### config.mk
export PLATFORM = ihp-sg13g2
export DESIGN_NAME = alu_sequencer
export DESIGN_NICKNAME = d
export VERILOG_FILES = /design/src/rtl/alu_seq_pkg.sv /design/src/rtl/alu_seq_decode.sv /design/src/rtl/alu_sequencer.sv
export SDC_FILE = /design/constraint.sdc
export NUM_CORES = 1
export LEC_CHECK = 0
export ABC_CLOCK_PERIOD_IN_PS = 1400
export BUFFER_PORTS_ARGS = -buffer_cell sg13g2_buf_1
export CAP_MARGIN = 5
export CORE_MARGIN = 20
export CORE_UTILIZATION = 49
export DETAILED_ROUTE_END_ITERATION = 10
export PLACE_DENSITY = 0.81
export SYNTH_ARGS = -nofsm -noshare
export SYNTH_HDL_FRONTEND = slang
export SYNTH_HIERARCHICAL = 1
export SYNTH_SLANG_ARGS = --single-unit
export TNS_END_PERCENT = 30
### constraint.sdc
create_clock -name clk -period 1.4 [get_ports clk]
set_input_delay 0.28 -clock clk [delete_from_list [all_inputs] [get_ports clk]]
set_output_delay 0.28 -clock clk [all_outputs]
set_load 0.01 [all_outputs]
### src/rtl/alu_seq_pkg.sv
// alu_seq_pkg: shared types and constants for the ALU sequencer.
//   state_t   - sequencer FSM states
//   kind_t    - decoded instruction class
//   OPC_*     - major opcode values in instr[15:13]
//   ALU_*     - 2-bit ALUop codes driven to the ALU
//   VSEL_*    - write-back mux select codes
package alu_seq_pkg;

    localparam int INSTR_W  = 16;
    localparam int REGSEL_W = 3;

    typedef enum logic [2:0] {
        S_WAIT  = 3'd0,
        S_DEC   = 3'd1,
        S_GETA  = 3'd2,
        S_GETB  = 3'd3,
        S_OPER  = 3'd4,
        S_WRITE = 3'd5,
        S_WIMM  = 3'd6
    } state_t;

    typedef enum logic [2:0] {
        K_ILL  = 3'd0,
        K_MOVI = 3'd1,
        K_MOVR = 3'd2,
        K_ADD  = 3'd3,
        K_CMP  = 3'd4,
        K_AND  = 3'd5,
        K_MVN  = 3'd6
    } kind_t;

    localparam logic [2:0] OPC_MOV = 3'b110;
    localparam logic [2:0] OPC_ALU = 3'b101;

    localparam logic [1:0] ALU_ADD  = 2'b00;
    localparam logic [1:0] ALU_SUB  = 2'b01;
    localparam logic [1:0] ALU_AND  = 2'b10;
    localparam logic [1:0] ALU_NOTB = 2'b11;

    localparam logic [1:0] VSEL_C    = 2'b00;
    localparam logic [1:0] VSEL_IMM8 = 2'b10;

    function automatic logic [15:0] sext8(input logic [7:0] v);
        return {{8{v[7]}}, v};
    endfunction

endpackage

### src/rtl/alu_seq_decode.sv
// alu_seq_decode: purely combinational decode of the latched instruction.
// Ports:
//   instr  in  16  latched instruction
//   kind   out     decoded instruction class (K_ILL for illegal encodings)
//   op     out  2  instr[12:11]
//   rn     out  3  instr[10:8]
//   rd     out  3  instr[7:5]
//   sh     out  2  instr[4:3]
//   rm     out  3  instr[2:0]
//   sximm8 out 16  sign-extended instr[7:0]
module alu_seq_decode
    import alu_seq_pkg::*;
(
    input  logic [15:0] instr,
    output kind_t       kind,
    output logic [1:0]  op,
    output logic [2:0]  rn,
    output logic [2:0]  rd,
    output logic [1:0]  sh,
    output logic [2:0]  rm,
    output logic [15:0] sximm8
);

    logic [2:0] opcode;

    assign opcode = instr[15:13];
    assign op     = instr[12:11];
    assign rn     = instr[10:8];
    assign rd     = instr[7:5];
    assign sh     = instr[4:3];
    assign rm     = instr[2:0];
    assign sximm8 = sext8(instr[7:0]);

    always_comb begin
        kind = K_ILL;
        case (opcode)
            OPC_MOV: begin
                if (op == 2'b10)
                    kind = K_MOVI;
                else if (op == 2'b00)
                    kind = K_MOVR;
            end
            OPC_ALU: begin
                case (op)
                    2'b00:   kind = K_ADD;
                    2'b01:   kind = K_CMP;
                    2'b10:   kind = K_AND;
                    default: kind = K_MVN;
                endcase
            end
            default: kind = K_ILL;
        endcase
    end

endmodule

### src/rtl/alu_sequencer.sv
// alu_sequencer: multi-cycle control FSM for the 16-bit RISC datapath.
// Accepts one instruction per start/ready handshake, then sequences the
// register file, A/B/C/status loads and mux selects for that instruction.
// Ports:
//   clk, reset_n          clock, async active-low reset
//   instr, start, ready   instruction handshake (latched on start & ready)
//   done, err             last-cycle pulse / illegal-encoding pulse
//   readnum, writenum     register-file selects
//   write                 register-file write enable
//   loada/loadb/loadc/loads  datapath register loads
//   asel, bsel, vsel      datapath mux selects (bsel held 0)
//   shift, alu_op         shifter control and ALUop
//   sximm8                sign-extended immediate from the latched instr
// Optional build macro ALU_SEQ_PERF_EN adds instr_count[15:0] (wrapping
// count of done pulses) and err_count[7:0] (saturating count of err pulses).
//
// state   | meaning
// --------+-----------------------------------------------------------
// S_WAIT  | idle, ready = 1, latch instr on start
// S_DEC   | decode; err pulse and return here if illegal
// S_GETA  | read Rn into A
// S_GETB  | read Rm into B
// S_OPER  | run shifter/ALU into C (CMP: load status, finish)
// S_WRITE | write C back to Rd, finish
// S_WIMM  | write sximm8 to Rn, finish
module alu_sequencer
    import alu_seq_pkg::*;
#(
    parameter int INSTR_W  = alu_seq_pkg::INSTR_W,
    parameter int REGSEL_W = alu_seq_pkg::REGSEL_W
) (
    input  logic                clk,
    input  logic                reset_n,
    input  logic [INSTR_W-1:0]  instr,
    input  logic                start,
    output logic                ready,
    output logic                done,
    output logic                err,
    output logic [REGSEL_W-1:0] readnum,
    output logic [REGSEL_W-1:0] writenum,
    output logic                write,
    output logic                loada,
    output logic                loadb,
    output logic                loadc,
    output logic                loads,
    output logic                asel,
    output logic                bsel,
    output logic [1:0]          vsel,
    output logic [1:0]          shift,
    output logic [1:0]          alu_op,
    output logic [15:0]         sximm8
`ifdef ALU_SEQ_PERF_EN
    ,
    output logic [15:0]         instr_count,
    output logic [7:0]          err_count
`endif
);

    state_t             state;
    state_t             state_nxt;
    logic [INSTR_W-1:0] instr_q;

    kind_t      kind;
    logic [1:0] op;
    logic [2:0] rn;
    logic [2:0] rd;
    logic [1:0] sh;
    logic [2:0] rm;

    alu_seq_decode u_decode (
        .instr  (instr_q),
        .kind   (kind),
        .op     (op),
        .rn     (rn),
        .rd     (rd),
        .sh     (sh),
        .rm     (rm),
        .sximm8 (sximm8)
    );

    // Instruction latch: only the accepting edge updates it, so the
    // source may change instr freely while an instruction is in flight.
    always_ff @(posedge clk or negedge reset_n) begin
        if (!reset_n)
            instr_q <= '0;
        else if (state == S_WAIT && start)
            instr_q <= instr;
    end

    always_ff @(posedge clk or negedge reset_n) begin
        if (!reset_n)
            state <= S_WAIT;
        else
            state <= state_nxt;
    end

    always_comb begin
        state_nxt = state;
        case (state)
            S_WAIT: begin
                if (start)
                    state_nxt = S_DEC;
            end
            S_DEC: begin
                case (kind)
                    K_MOVI:                state_nxt = S_WIMM;
                    K_MOVR, K_MVN:         state_nxt = S_GETB;
                    K_ADD, K_CMP, K_AND:   state_nxt = S_GETA;
                    default:               state_nxt = S_WAIT;
                endcase
            end
            S_GETA:  state_nxt = S_GETB;
            S_GETB:  state_nxt = S_OPER;
            S_OPER:  state_nxt = (kind == K_CMP) ? S_WAIT : S_WRITE;
            S_WRITE: state_nxt = S_WAIT;
            S_WIMM:  state_nxt = S_WAIT;
            default: state_nxt = S_WAIT;
        endcase
    end

    always_comb begin
        ready    = 1'b0;
        done     = 1'b0;
        err      = 1'b0;
        readnum  = '0;
        writenum = '0;
        write    = 1'b0;
        loada    = 1'b0;
        loadb    = 1'b0;
        loadc    = 1'b0;
        loads    = 1'b0;
        asel     = 1'b0;
        vsel     = VSEL_C;
        shift    = 2'b00;
        alu_op   = ALU_ADD;
        case (state)
            S_WAIT: ready = 1'b1;
            S_DEC:  err   = (kind == K_ILL);
            S_GETA: begin
                readnum = rn;
                loada   = 1'b1;
            end
            S_GETB: begin
                readnum = rm;
                loadb   = 1'b1;
            end
            S_OPER: begin
                shift = sh;
                if (kind == K_CMP) begin
                    // CMP only updates status; C and the register file stay put.
                    alu_op = ALU_SUB;
                    loads  = 1'b1;
                    done   = 1'b1;
                end else if (kind == K_MOVR) begin
                    // A forced to 0 so ADD passes the shifted B straight through.
                    alu_op = ALU_ADD;
                    asel   = 1'b1;
                    loadc  = 1'b1;
                end else begin
                    alu_op = op;
                    loadc  = 1'b1;
                end
            end
            S_WRITE: begin
                writenum = rd;
                vsel     = VSEL_C;
                write    = 1'b1;
                done     = 1'b1;
            end
            S_WIMM: begin
                writenum = rn;
                vsel     = VSEL_IMM8;
                write    = 1'b1;
                done     = 1'b1;
            end
            default: ;
        endcase
    end

    assign bsel = 1'b0;

`ifdef ALU_SEQ_PERF_EN
    always_ff @(posedge clk or negedge reset_n) begin
        if (!reset_n) begin
            instr_count <= '0;
            err_count   <= '0;
        end else begin
            if (done)
                instr_count <= instr_count + 16'd1;
            if (err && err_count != 8'hFF)
                err_count <= err_count + 8'd1;
        end
    end
`endif

endmodule

==> results of run 1 <==
## final cells by class
cell class / count / area, µm²
clock buffer: 5 / 45.4
fill: 207 / 1440
timing repair buffer: 73 / 544
inverter: 10 / 56.2
clock inverter: 1 / 5.44
sequential: 19 / 940
multi-input combinational: 76 / 902
tie: 2 / 14.5
## stage by stage
stage / setup TNS (ns) / power [mW] / util, %
global placement: 0 / 2.25 / 58.3
floorplan: 0 / 2.10 / -
global route: -0.429 / 2.77 / 63.5
CTS: 0 / 2.53 / 61.1
detailed placement: 0 / 2.28 / 58.3
finish: -0.000390 / 2.60 / 63.5
## kinds of logic (layout without fill, tap and decap cells)
group,Yosys count,in the layout
buf+inv,43,89
compound gates,17,17
other cells,1,2
flops,19,19
xor+xnor,2,2
mux,16,16
simple gates,41,41
## worst register-to-register path, stage by stage (launching register included)
cell,delay (ns)
sg13g2_dfrbpq_2,0.21
sg13g2_nor2b_2,0.14
sg13g2_nand2_1,0.08
sg13g2_nor2_2,0.10
sg13g2_buf_1,0.12
sg13g2_nand2b_1,0.10
sg13g2_buf_1,0.08
sg13g2_buf_1,0.07
sg13g2_nand4_1,0.12
sg13g2_nand2b_1,0.06
## sequential cells by signal, summed over array words and instances (netlist names)
register and count:
instr_q 16, state 3
## routing by layer
layer | up-vias | share of wire (%) | wire [µm]
Metal1 | 538 | - | -
Metal2 | 441 | 54 | 2410
Metal3 | 16 | 45 | 2000
Metal4 | 0 | 1.3 | 60
Metal5 | - | 0 | 0
## report_power, final
group | internal, mW | switching, mW
Sequential | 1.12 | 0.186
Clock | 0.0731 | 0.112
Combinational | 0.546 | 0.569
Total | 1.74 | 0.867
## path summary, 6_finish.rpt
| check | end | start |
|---|---|---|
| setup / recovery | err | instr_q[13] |
| hold / removal | instr_q[7] | instr[7] |
| setup reg to reg | state[1] | instr_q[13] |
| hold reg to reg | instr_q[2] | instr_q[2] |
| max in group asynchronous | state[0] | reset_n |
| min in group asynchronous | instr_q[8] | reset_n |
## layout by cell type (no fill, tap or decap)
cell	synthesis	final
sg13g2_buf_1	31	65
sg13g2_mux2_1	16	16
sg13g2_dfrbpq_1	19	14
sg13g2_buf_2	0	13
sg13g2_inv_1	10	10
sg13g2_a22oi_1	9	9
sg13g2_and2_1	7	7
sg13g2_nor2_1	10	6
sg13g2_o21ai_1	5	5
sg13g2_dfrbpq_2	0	5
sg13g2_nor2_2	0	4
sg13g2_nand2_1	6	4
sg13g2_nand2b_1	4	4
sg13g2_nand2_2	1	3
sg13g2_nor2b_2	2	3
sg13g2_nor3_1	4	3
sg13g2_nor3_2	1	2
sg13g2_a21oi_1	3	2
sg13g2_xor2_1	2	2
sg13g2_nand3_1	2	2
sg13g2_tielo	1	2
sg13g2_nor2b_1	2	1
sg13g2_inv_2	0	1
sg13g2_nor4_2	0	1
sg13g2_nand4_1	1	1
sg13g2_a21oi_2	0	1
## what timing repair did
action,CTS,global route
endpoints found under the setup margin,7,11
setup buffers,2,9
endpoints found under the hold margin,0,0
gates resized for setup,12,11
pin swaps,3,7
==> impl_summary.md, run 1 <==
Critical path
The startpoint class of the critical path is a flip-flop. The number of cell instances on the worst register-to-register path is 9. Among cell families on the critical path, the largest total delay comes from simple AND/OR/NAND/NOR gates. In this run the worst path has a maximum fanout of 4. On the critical path, the stage with the largest delay is an instance of sg13g2_dfrbpq_2. The cell with the most instances on the worst path is sg13g2_nor2_2. The worst setup path category is flip-flop to primary output. The maximum single-stage delay on the critical path is ~0.21 ns. The number of buffers and inverters on the critical path is 1.

The critical path runs through a total of 7 cells. The critical path goes through xor2_1 -> a22oi_1 -> nor2_2 -> nor2_2 -> nand2b_1 -> nor4_2 -> buf_2. STA classifies the critical path endpoint as a primary output. The worst path required time is 1.12 ns.

The worst setup slack for register-to-register paths is 0.20 ns. The data arrival time of the critical path is 1.12 ns.

Floorplan
The floorplan step defined a die boundary enclosing 11200 µm². The number of core rows is 16. The core region is 3950 µm². The floorplan step set the die height to 106 µm. The initial utilization of the core area, before any placement, comes to 53.6%.

The die is 106 µm wide. The number of placed I/O pins is 57. The number of tapcells is 0.

Clocking
The clock slew at the register clock pins of the worst setup and hold paths is 0.06 ns. The H-tree was split into 2 levels. Counting every sink on the clock net gives 19. The root cell of the clock tree is sg13g2_buf_2. At the later pin of the worst-skew pair, clock insertion delay measures 0.19 ns. For this design, the CTS-stage hold fixing added 0 buffers. TritonCTS built the clock tree. Counting the buffers created by CTS gives 5. The deepest clock path buffer count is 2.

Synthesis
The distinct cell type count of the synthesized netlist is 22. Sorting the synthesized cells by area gives the leading types as sg13g2_dfrbpq_1, sg13g2_mux2_1, sg13g2_buf_1. The flop and latch count out of synthesis is 19. The cell area after synthesis is about 2100 µm². The portion of synthesized area spent on multiplexers is between 10% and 20%. Of the total synthesized cell area, the portion taken by AND, OR, NAND and NOR gates is 17.1%.

The combinational family with the most area after synthesis is simple AND/OR/NAND/NOR gates. For this run, the register share of the synthesized area comes to 44.0%. The post-synthesis cell type with the largest combined area is sg13g2_dfrbpq_1. The synthesized instance count is about 140. The mean post-synth cell area is 15.2 µm². Sorting the synthesized cells by how often they occur yields sg13g2_buf_1, sg13g2_dfrbpq_1, sg13g2_mux2_1, sg13g2_inv_1, sg13g2_nor2_1. The number of warnings issued by yosys is 4. The area share of the leading cell type in the synthesized netlist is 44.0%. The most frequent cell after synthesis is sg13g2_buf_1.

The share of the synthesized netlist area taken by xor and xnor gates is roughly 1.4%. The area fraction in compound gates after synthesis is about 8%. The dominant register cell in the synthesized netlist is sg13g2_dfrbpq_1.

GRT
Global routing used 14.3% of the available Metal2 tracks. Entering global routing, the biggest net connects 9 pins. The initial antenna violation count is 0. Across every metal layer, demand over resource in global routing totals under 10%.

The global-route track usage on Metal4 is 0%. The Metal3 global-route usage is 8.53%. The via count of the first global-routing pass is 1007.

The global-route wire length before repair is 6.61 mm. The layer flagged by global routing as most heavily used is Metal2. The total overflow reported by the global router is 0.

Placement
Counting tap cells, the placed design contains a total of around 170 instances. Detailed placement ended at an HPWL of 3.61 mm. The congestion estimate from routability-driven global placement came to 0.563.

The count of buffers added on input and output ports is 54. In this run the cell area measured after placement is 2300 µm². The post-placement setup slack is 0.0875 ns.

STA
The smallest clock period supported by the final layout is computed as 1.40 ns. The post-route worst hold slack is around 0.27 ns. In this run the tightest slew margin relative to its limit is 90.9%. Setup violations remaining at the end of the flow were counted as 1. For the pin with the worst max-slew slack, the measured transition is 0.228 ns. The post-route clock period utilization is 100%.

The minimum setup slack in the final design is -0.000390 ns. The number of max-fanout violations in the final report came to 0. The number of pins with negative max-slew slack in the final report is 0.

For this run, the top clock speed supported by timing is approximately 710 MHz. The hold violation count in the final report is 0. Setup repair after global routing could not meet its margin everywhere.

For the final database, setup skew stands at 0.00879 ns.

Finish
The final layout contains 206 nets. 0 antenna diodes ended up in the layout. The design area is 2510 µm². The share of final-layout standard cells stronger than drive strength 1 is between 15 and 20%. The signed area change from the synthesized netlist to the final layout is 18.4%. The number of standard cells in the layout, taps in and fillers out is 186.

Detailed routing
The first routing iteration left 94 violations. The final route contains around 1000 vias. The routed wirelength normalized by instance count is 24.0 µm. After detailed routing, the number of remaining DRC violations is 0. Once detail routing completed, the nets flagged for antenna violations numbered 0. After detailed routing, the number of vias per cell comes to 5.35. Summed over all layers, the routed wires come to 4.47 mm. The number of optimization iterations in the first detailed-route pass is 4.

Run
The tool flagged a number of max-cap violations equal to 0.

Run status
The run finished, with violations left. The final reports fail on negative setup slack.

Power and ir drop
VDD sags by at most around 11 mV. In this run the power density over the cells is between 1000 and 1500 nW/µm². The leakage power summed over all cells is 104 nW.

Hold path
The worst hold path cell count is 2. The tightest min-delay check is of the primary input to flip-flop type.
(Power assumes the default switching activity.)
==> inputs of run 2 (changes only) <==
- ABC_AREA: default -> 1
- CORE_MARGIN: 20 -> 25
==> impl_summary.md, run 2 <==
Critical path
The worst path required time is 1.12 ns (about the same). The capturing element type of the critical path is a primary output. The critical path goes through inv_4 -> nand3_1 -> a21oi_2 -> inv_2 -> nor3_2 -> nor2_2 -> nor3_1 -> buf_2.

The critical path starts at instr_q[14]. The largest fanout on the critical path is 3 (-1). The data arrival time of the critical path is 1.13 ns (about the same).

The startpoint class of the critical path is a flip-flop. In this design, the largest share of critical-path delay is due to simple AND/OR/NAND/NOR gates. The slowest stage of the critical path is the sg13g2_dfrbpq_2 cell. The maximum single-stage delay on the critical path is 0.21 ns (about the same).

The startpoint identified for the worst register-to-register timing path is instr_q[14]. The critical path buffer and inverter count came to 3 (+2). The worst setup path category is flip-flop to primary output.

Finish
The top cell types in the final layout, fill and taps aside, are sg13g2_buf_1, sg13g2_inv_1, sg13g2_nand2_1. The largest registers in the layout are instr_q x16, state x3. The flip-flop count of the largest register, all copies and words added came to 16 (unchanged).

The final antenna diode count is 0 (unchanged). The share of final-layout standard cells stronger than drive strength 1 is 15.5% (-2.3 points). More flip-flops sit in one register than any other, and that register is instr_q. The post-layout net count came to 240 (+17%). The signed area change from the synthesized netlist to the final layout is 15.6%. Leaving out fill and tap cells, the most frequent cell in the layout is sg13g2_buf_1.

STA
The clock period minus final worst setup slack is 1.41 ns (+0.0109 ns). Setup repair after global routing could not meet its margin everywhere. The number of pins with negative max-slew slack in the final report is 0 (unchanged). The post-route clock period utilization is 101% (+0.78 points). The maximum clock rate came to 709 MHz (-0.77%). The clock skew was 0.00262 ns (-0.00617 ns). The transition time at the pin with the least slew margin was 0.300 ns (+0.0719 ns). The number of max-fanout violations in the final report is 0 (unchanged). The hold violation count in the final report is 0 (unchanged). The count of endpoints failing setup in the final report was 3 (+2). The post-route worst hold slack is 0.251 ns (-0.0200 ns). The minimum setup slack in the final design was -0.0113 ns (-0.0109 ns). The headroom to the max-slew limit is 88.0% (-2.9 points).

Synthesis
Sorting the synthesized cells by how often they occur yields sg13g2_inv_1, sg13g2_buf_1, sg13g2_nand2_1, sg13g2_o21ai_1, sg13g2_dfrbpq_1. The fraction of the yosys area taken by sequential cells is 42.4% (-1.6 points). The area share of the leading cell type in the synthesized netlist is 42.4% (-1.6 points).

By area the synthesized netlist is led by sg13g2_dfrbpq_1, sg13g2_buf_1, sg13g2_nand2_1. The mean post-synth cell area came to 12.3 µm² (-19%). The number of warnings issued by yosys is 4 (unchanged). The distinct cell type count of the synthesized netlist was 22 (unchanged). The dominant register cell in the synthesized netlist is sg13g2_dfrbpq_1.

The synthesized instance count was 179 (+29%). The most common cell in the synthesized netlist is sg13g2_inv_1. The cell area after synthesis is 2200 µm² (+3.7%). The flop and latch count out of synthesis came to 19 (unchanged).

Summed over all instances, the cell type with the most area after synthesis is sg13g2_dfrbpq_1.

Floorplan
The chip height is 117 µm (+11%). The horizontal die dimension is 117 µm (+11%). The full die area came to 13700 µm² (+22%).

The starting density of the core was 51.6% (-2.1 points). The number of placed I/O pins came to 57 (unchanged). The number of core rows was 17 (+1). The floorplan core area is 4260 µm² (+7.8%). The number of tapcells is 0 (unchanged).

Placement
The detailed placer's ending HPWL is 3.87 mm (+7.1%). The final weighted congestion of routability-driven global placement is 0.506 (-10%). The post-placement setup slack is 0.0796 ns (-0.00793 ns). The number of input and output port buffers inserted is 54 (unchanged).

Power and ir drop
The switching power summed over all nets was 0.737 mW (-15%). The overall power was 2.20 mW (-16%). The leakage power summed over all cells is 119 nW (+14%). The power density over cell area came to 866 nW/µm² (-17%). The sequential share of power came to 55.7% (+5.6 points).

The part of the power in combinational logic is 36.1% (-6.7 points). The cell-internal power was 1.46 mW (-16%). The proportion of total power due to net switching is 33.5% (+0.25 points).

The peak supply drop is 11.4 mV (+7.9%). The clock share of power came to 8.2% (+1.1 points).

Hold path
The path class of the tightest hold or removal check is primary input to flip-flop. The startpoint identified for the worst hold timing path is instr[4].

Detailed routing
The post-detailed-routing wire length is 4.57 mm (+2.2%). The number of nets with antenna violations after detailed routing is 0 (unchanged). The total vias in the final route is 1108 (+11%).

The routed wirelength normalized by instance count came to 20.8 µm (-14%). The number of optimization iterations in the first detailed-route pass is 4 (unchanged). The remaining design rule violation count is 0 (unchanged). The per-cell via count in the routed design is 5.04 (-5.9%). The iteration-0 DRC count of the detailed router is 89 (-5.3%).

Run status
The final reports fail on negative setup slack. The run finished, with violations left.

Run
The max-capacitance violation count came to 0 (unchanged).

Clocking
The insertion delay to the later sink of the worst-skew pair is 0.19 ns (about the same). The maximum level of the CTS H-tree is 2 (unchanged). TritonCTS built the clock tree. The clock slew at the register clock pins of the worst setup and hold paths is 0.06 ns (about the same). The deepest clock path buffer count was 2 (unchanged).

The hold-fix buffer count after cts is 0 (unchanged). The total number of clock tree sinks is 19 (unchanged). In this run the clock root is driven by a sg13g2_buf_2. The total clock buffers created by CTS was 5 (unchanged).

GRT
The via count of the first global-routing pass came to 1033 (+2.6%). The global-route usage over all layers is 4.62% (-0.91 points). The initial antenna violation count is 0 (unchanged). The maximum number of pins on one net before global-route repair came to 9 (unchanged). The global-route wire length before repair is 6.77 mm (+2.4%).

The total overflow reported by the global router is 0 (unchanged).
## run 2: cell types whose count changed in the layout (fill, tap and decap cells not counted), moves of 8 or more
cell	delta
sg13g2_a22oi_1	-9
sg13g2_inv_1	+22
sg13g2_mux2_1	-16
sg13g2_nand2_1	+23
sg13g2_nand3_1	+8
sg13g2_o21ai_1	+17
## run 2: worst paths after layout
path,to,slack (ns),cells past startpoint
worst min-delay path,instr_q[4],0.25,3
min in group asynchronous,instr_q[12],0.42,1
worst max-delay path,alu_op[0],-0.01,8
worst min register to register,instr_q[4],0.30,2
max in group asynchronous,instr_q[5],0.71,2
worst max register to register,state[2],0.31,9
## run 2: power groups by stage
stage               registers [mW]  clock network (mW)  logic (mW)
finish                        1.22               0.181       0.793
global route                  1.25               0.208       0.901
CTS                           1.22               0.185       0.778
detailed placement            1.23                   0       0.753
global placement              1.22                   0       0.741
floorplan                     1.19                   0       0.627
## run 2: layout make-up
cell class                 count  area (µm²)
clock buffer                   5        45.4
clock inverter                 1        5.44
fill                         236        1720
inverter                      38         230
multi-input combinational     87         804
sequential                    19         936
tie                            2        14.5
timing repair buffer          68         503
## run 2: through the flow
stage               instances  util, %  setup TNS (ns)  instance area, µm²
floorplan                 180        -               0                2200
global placement          209     56.2               0                2390
detailed placement        209     56.2               0                2390
CTS                       217     58.4         -0.0334                2490
global route              220     59.6          -0.681                2540
finish                    220     59.6         -0.0182                2540
## run 2: kinds of logic (layout without fill, tap and decap cells)
group                     Yosys count  in the layout  synth area share (%)
xor gates and xnor gates            1              1                 0.661
buffers and inverters              72            112                  22.5
other                               1              2                 0.331
DFF                                19             19                  42.4
AOI/OAI and AO/OA                  25             25                  10.6
and+or+nand+nor                    61             61                  23.6
## run 2: timing repair
| action | in CTS | in global routing |
|---|---|---|
| setup buffers | 2 | 3 |
| endpoints found under the setup margin | 6 | 13 |
| resized for setup | 8 | 11 |
| pin swaps | 4 | 4 |
## run 2: tightest hold or removal path, stage by stage
cell	delay (ns)
sg13g2_buf_1	0.05
sg13g2_inv_1	0.03
sg13g2_o21ai_1	0.05
## run 2: metal layers
| metal | vias to the layer above | GRT usage [%] | routed length (µm) |
|---|---|---|---|
| Metal5 | - | 0 | 0 |
| Metal4 | 0 | 0.338 | 156 |
| Metal3 | 25 | 6.48 | 1820 |
| Metal2 | 471 | 12.4 | 2600 |
| Metal1 | 612 | - | - |
==> inputs of run 3 (changes only) <==
--- a/config.mk
+++ b/config.mk
@@ -13,5 +13,5 @@
 export CORE_UTILIZATION = 49
 export DETAILED_ROUTE_END_ITERATION = 10
-export PLACE_DENSITY = 0.81
+export PLACE_DENSITY = 0.9
 export SYNTH_ARGS = -nofsm -noshare
 export SYNTH_HDL_FRONTEND = slang
==> constraint.sdc (replaced) <==
create_clock -name clk -period 1.4 [get_ports clk]
set_input_delay 0 -clock clk [delete_from_list [all_inputs] [get_ports clk]]
set_output_delay 0 -clock clk [all_outputs]
set_load 0.01 [all_outputs]
==> impl_summary.md, run 3 (synthesis gave the netlist of run 2 again) <==
Run status
The flow ran to the end, and the final reports show no timing, DRC or antenna violations.

Finish
The final antenna diode count was 0 (unchanged). The largest registers in the layout are instr_q x16, state x3. In the layout the commonest cells are sg13g2_buf_1, sg13g2_inv_1, sg13g2_nand2_1. The number of filler instances in the final layout is 233 (-1.3%). Compared with the post-synthesis result, the final layout area differs by 22.8%.

The most common library cell in the layout ignoring fill and taps is sg13g2_buf_1. The post-layout net count was 249 (+3.8%). The share of final-layout standard cells stronger than drive strength 1 was 6.99% (-8.5 points). The number of standard cells in the layout, taps in and fillers out is 229 (+4.1%). The flip-flop count of the largest register, all copies and words added was 16 (unchanged). Ranked by flip-flop count, first place goes to instr_q.

Detailed routing
The per-cell via count in the routed design was 5.01 (-0.55%). The number of nets with antenna violations after detailed routing came to 0 (unchanged). The remaining design rule violation count is 0 (unchanged). The sum of Metal4 wire segment lengths after detailed routing is 255 µm (+63%). The total routed wire length on the Metal2 layer is 3.02 mm (+16%).

The number of optimization iterations in the first detailed-route pass came to 4 (unchanged). The post-detailed-routing wire length is 5.21 mm (+14%). The sum of Metal3 wire segment lengths after detailed routing is 1.94 mm (+6.6%). The total vias in the final route came to 1147 (+3.5%). The iteration-0 DRC count of the detailed router came to 97 (+9.0%).

The routed wirelength normalized by instance count is 22.8 µm (+9.5%).

Floorplan
The full die area is 13700 µm² (unchanged). The floorplan core area is 4260 µm² (unchanged). The horizontal die dimension is 117 µm (unchanged). The chip height came to 117 µm (unchanged). The number of placed I/O pins came to 57 (unchanged). The number of core rows is 17 (unchanged).

The starting density of the core came to 51.6% (unchanged). The number of tapcells is 0 (unchanged).

GRT
The global-route usage over all layers is 5.36% (+0.74 points). The initial antenna violation count came to 0 (unchanged). The total overflow reported by the global router was 0 (unchanged). The maximum number of pins on one net before global-route repair is 9 (unchanged). The via count of the first global-routing pass is 1109 (+7.4%). The global-route wire length before repair came to 7.77 mm (+15%).

Critical path
The cell with the most instances on the worst path is sg13g2_inv_1. The critical path buffer and inverter count is 4 (+1). The worst path required time is 1.40 ns (+0.28 ns). The largest delay contributor family on the critical path is simple AND/OR/NAND/NOR gates. The cell with the largest stage delay on the worst path is sg13g2_dfrbpq_1. The worst setup slack for register-to-register paths came to 0.36 ns (+0.05 ns). STA classifies the critical path startpoint as a flip-flop.

The largest fanout on the critical path is 4 (+1). The worst setup path category is flip-flop to primary output. The maximum single-stage delay on the critical path is 0.24 ns (+0.03 ns). Traced cell by cell, the critical path runs through nand2_2 -> inv_2 -> nand2_1 -> a21oi_1 -> inv_1 -> nor3_1 -> inv_1 -> and3_1 -> buf_1. The data arrival time of the critical path is 1.22 ns (+0.09 ns). The capturing element type of the critical path is a primary output.

Clocking
The cell sitting at the root of the clock tree is a sg13g2_buf_2. The total clock buffers created by CTS is 5 (unchanged). The number of setup buffers added after CTS is 0 (-2). The insertion delay to the later sink of the worst-skew pair was 0.19 ns (about the same). TritonCTS built the clock tree. The clock slew at the register clock pins of the worst setup and hold paths is 0.06 ns (about the same). The deepest clock path buffer count is 2 (unchanged). The maximum level of the CTS H-tree is 2 (unchanged). The total number of clock tree sinks is 19 (unchanged).

STA
The maximum clock rate is 820 MHz (+16%). The setup TNS is 0 ns (+0.0182 ns). Setup repair after global routing left no endpoint under its margin.

The number of max-fanout violations in the final report came to 0 (unchanged). The count of endpoints failing setup in the final report is 0 (-3). The clock skew is 0.00300 ns (+0.000383 ns). The post-route clock period utilization is 87.1% (-14 points).

The transition time at the pin with the least slew margin is 0.292 ns (-0.00871 ns). The hold violation count in the final report is 0 (unchanged). The number of pins with negative max-slew slack in the final report is 0 (unchanged). The clock period minus final worst setup slack is 1.22 ns (-0.192 ns). The headroom to the max-slew limit is 88.4% (+0.35 points).

Run
The max-capacitance violation count is 0 (unchanged).

Power and ir drop
The leakage power summed over all cells is 112 nW (-5.5%). The power density over cell area is 815 nW/µm² (-5.9%). The peak supply drop came to 7.91 mV (-31%).

Hold path
The type of the tightest min-delay check is primary input to flip-flop.

Placement
The post-placement cell count is 207 (-0.96%). The detailed placer's ending HPWL was 4.22 mm (+9.0%). The number of input and output port buffers inserted is 54 (unchanged). The final weighted congestion of routability-driven global placement is 0.516 (+2.0%).
[run 3: changes by cell type in the layout (fill, tap and decap cells not counted), sizes merged]
cell	previous run	this run
dlygate4sd3	0	16
buf	73	66
[run 3: layer usage]
layer / vias up / global-route usage, % / part of all wire [%]
Metal5: - / 0 / 0
Metal4: 0 / 0.778 / 4.9
Metal3: 19 / 7.07 / 37
Metal2: 496 / 14.6 / 58
Metal1: 632 / - / -
[run 3: area by class of cell]
| class | count | area [µm²] | area share [%] |
|---|---|---|---|
| Clock buffer | 5 | 45.4 | 1.68 |
| Clock inverter | 1 | 5.44 | 0.202 |
| Inverter | 38 | 225 | 8.34 |
| Multi-Input combinational cell | 87 | 771 | 28.6 |
| Sequential cell | 19 | 931 | 34.5 |
| Tie cell | 2 | 14.5 | 0.538 |
| Timing Repair Buffer | 77 | 704 | 26.1 |
[run 3: what timing repair did]
item                                    4_1_cts  5_1_grt
endpoints found under the setup margin        0        1
hold endpoints to repair                     14        2
hold buffers                                 14        2
resized for setup                             0        1
[run 3: path summary, 6_finish.rpt]
kind / startpoint / to / depth (start not counted)
worst min-delay path: instr[5] / instr_q[5] / 3
min in group asynchronous: reset_n / instr_q[6] / 1
max in group asynchronous: reset_n / instr_q[15] / 2
worst min register to register: instr_q[3] / instr_q[3] / 2
worst max register to register: instr_q[15] / state[2] / 7
worst max-delay path: instr_q[14] / alu_op[1] / 9
[run 3: tightest hold or removal path, cell delays in order]
cell and delay [ns]:
sg13g2_buf_1 0.05, sg13g2_inv_1 0.05, sg13g2_o21ai_1 0.08
[run 3: per-stage QoR]
stage                     hold slack (ns)  area, µm²  total power, mW  setup WS (ns)  utilization [%]
after CTS                         0.00135       2660             2.21          0.140             62.4
after floorplan                    0.0970       2200             1.82          0.417                -
after global placement              0.168       2380             1.95          0.393             55.8
final                              0.0266       2700             2.20          0.180             63.3
after detailed placement            0.170       2380             1.99          0.309             55.8
after global routing               0.0174       2700             2.36         0.0111             63.3
[run 3: report_power, final]
group	internal (mW)	switching, mW
clock network	0.0732	0.116
logic	0.310	0.471
registers	1.07	0.159
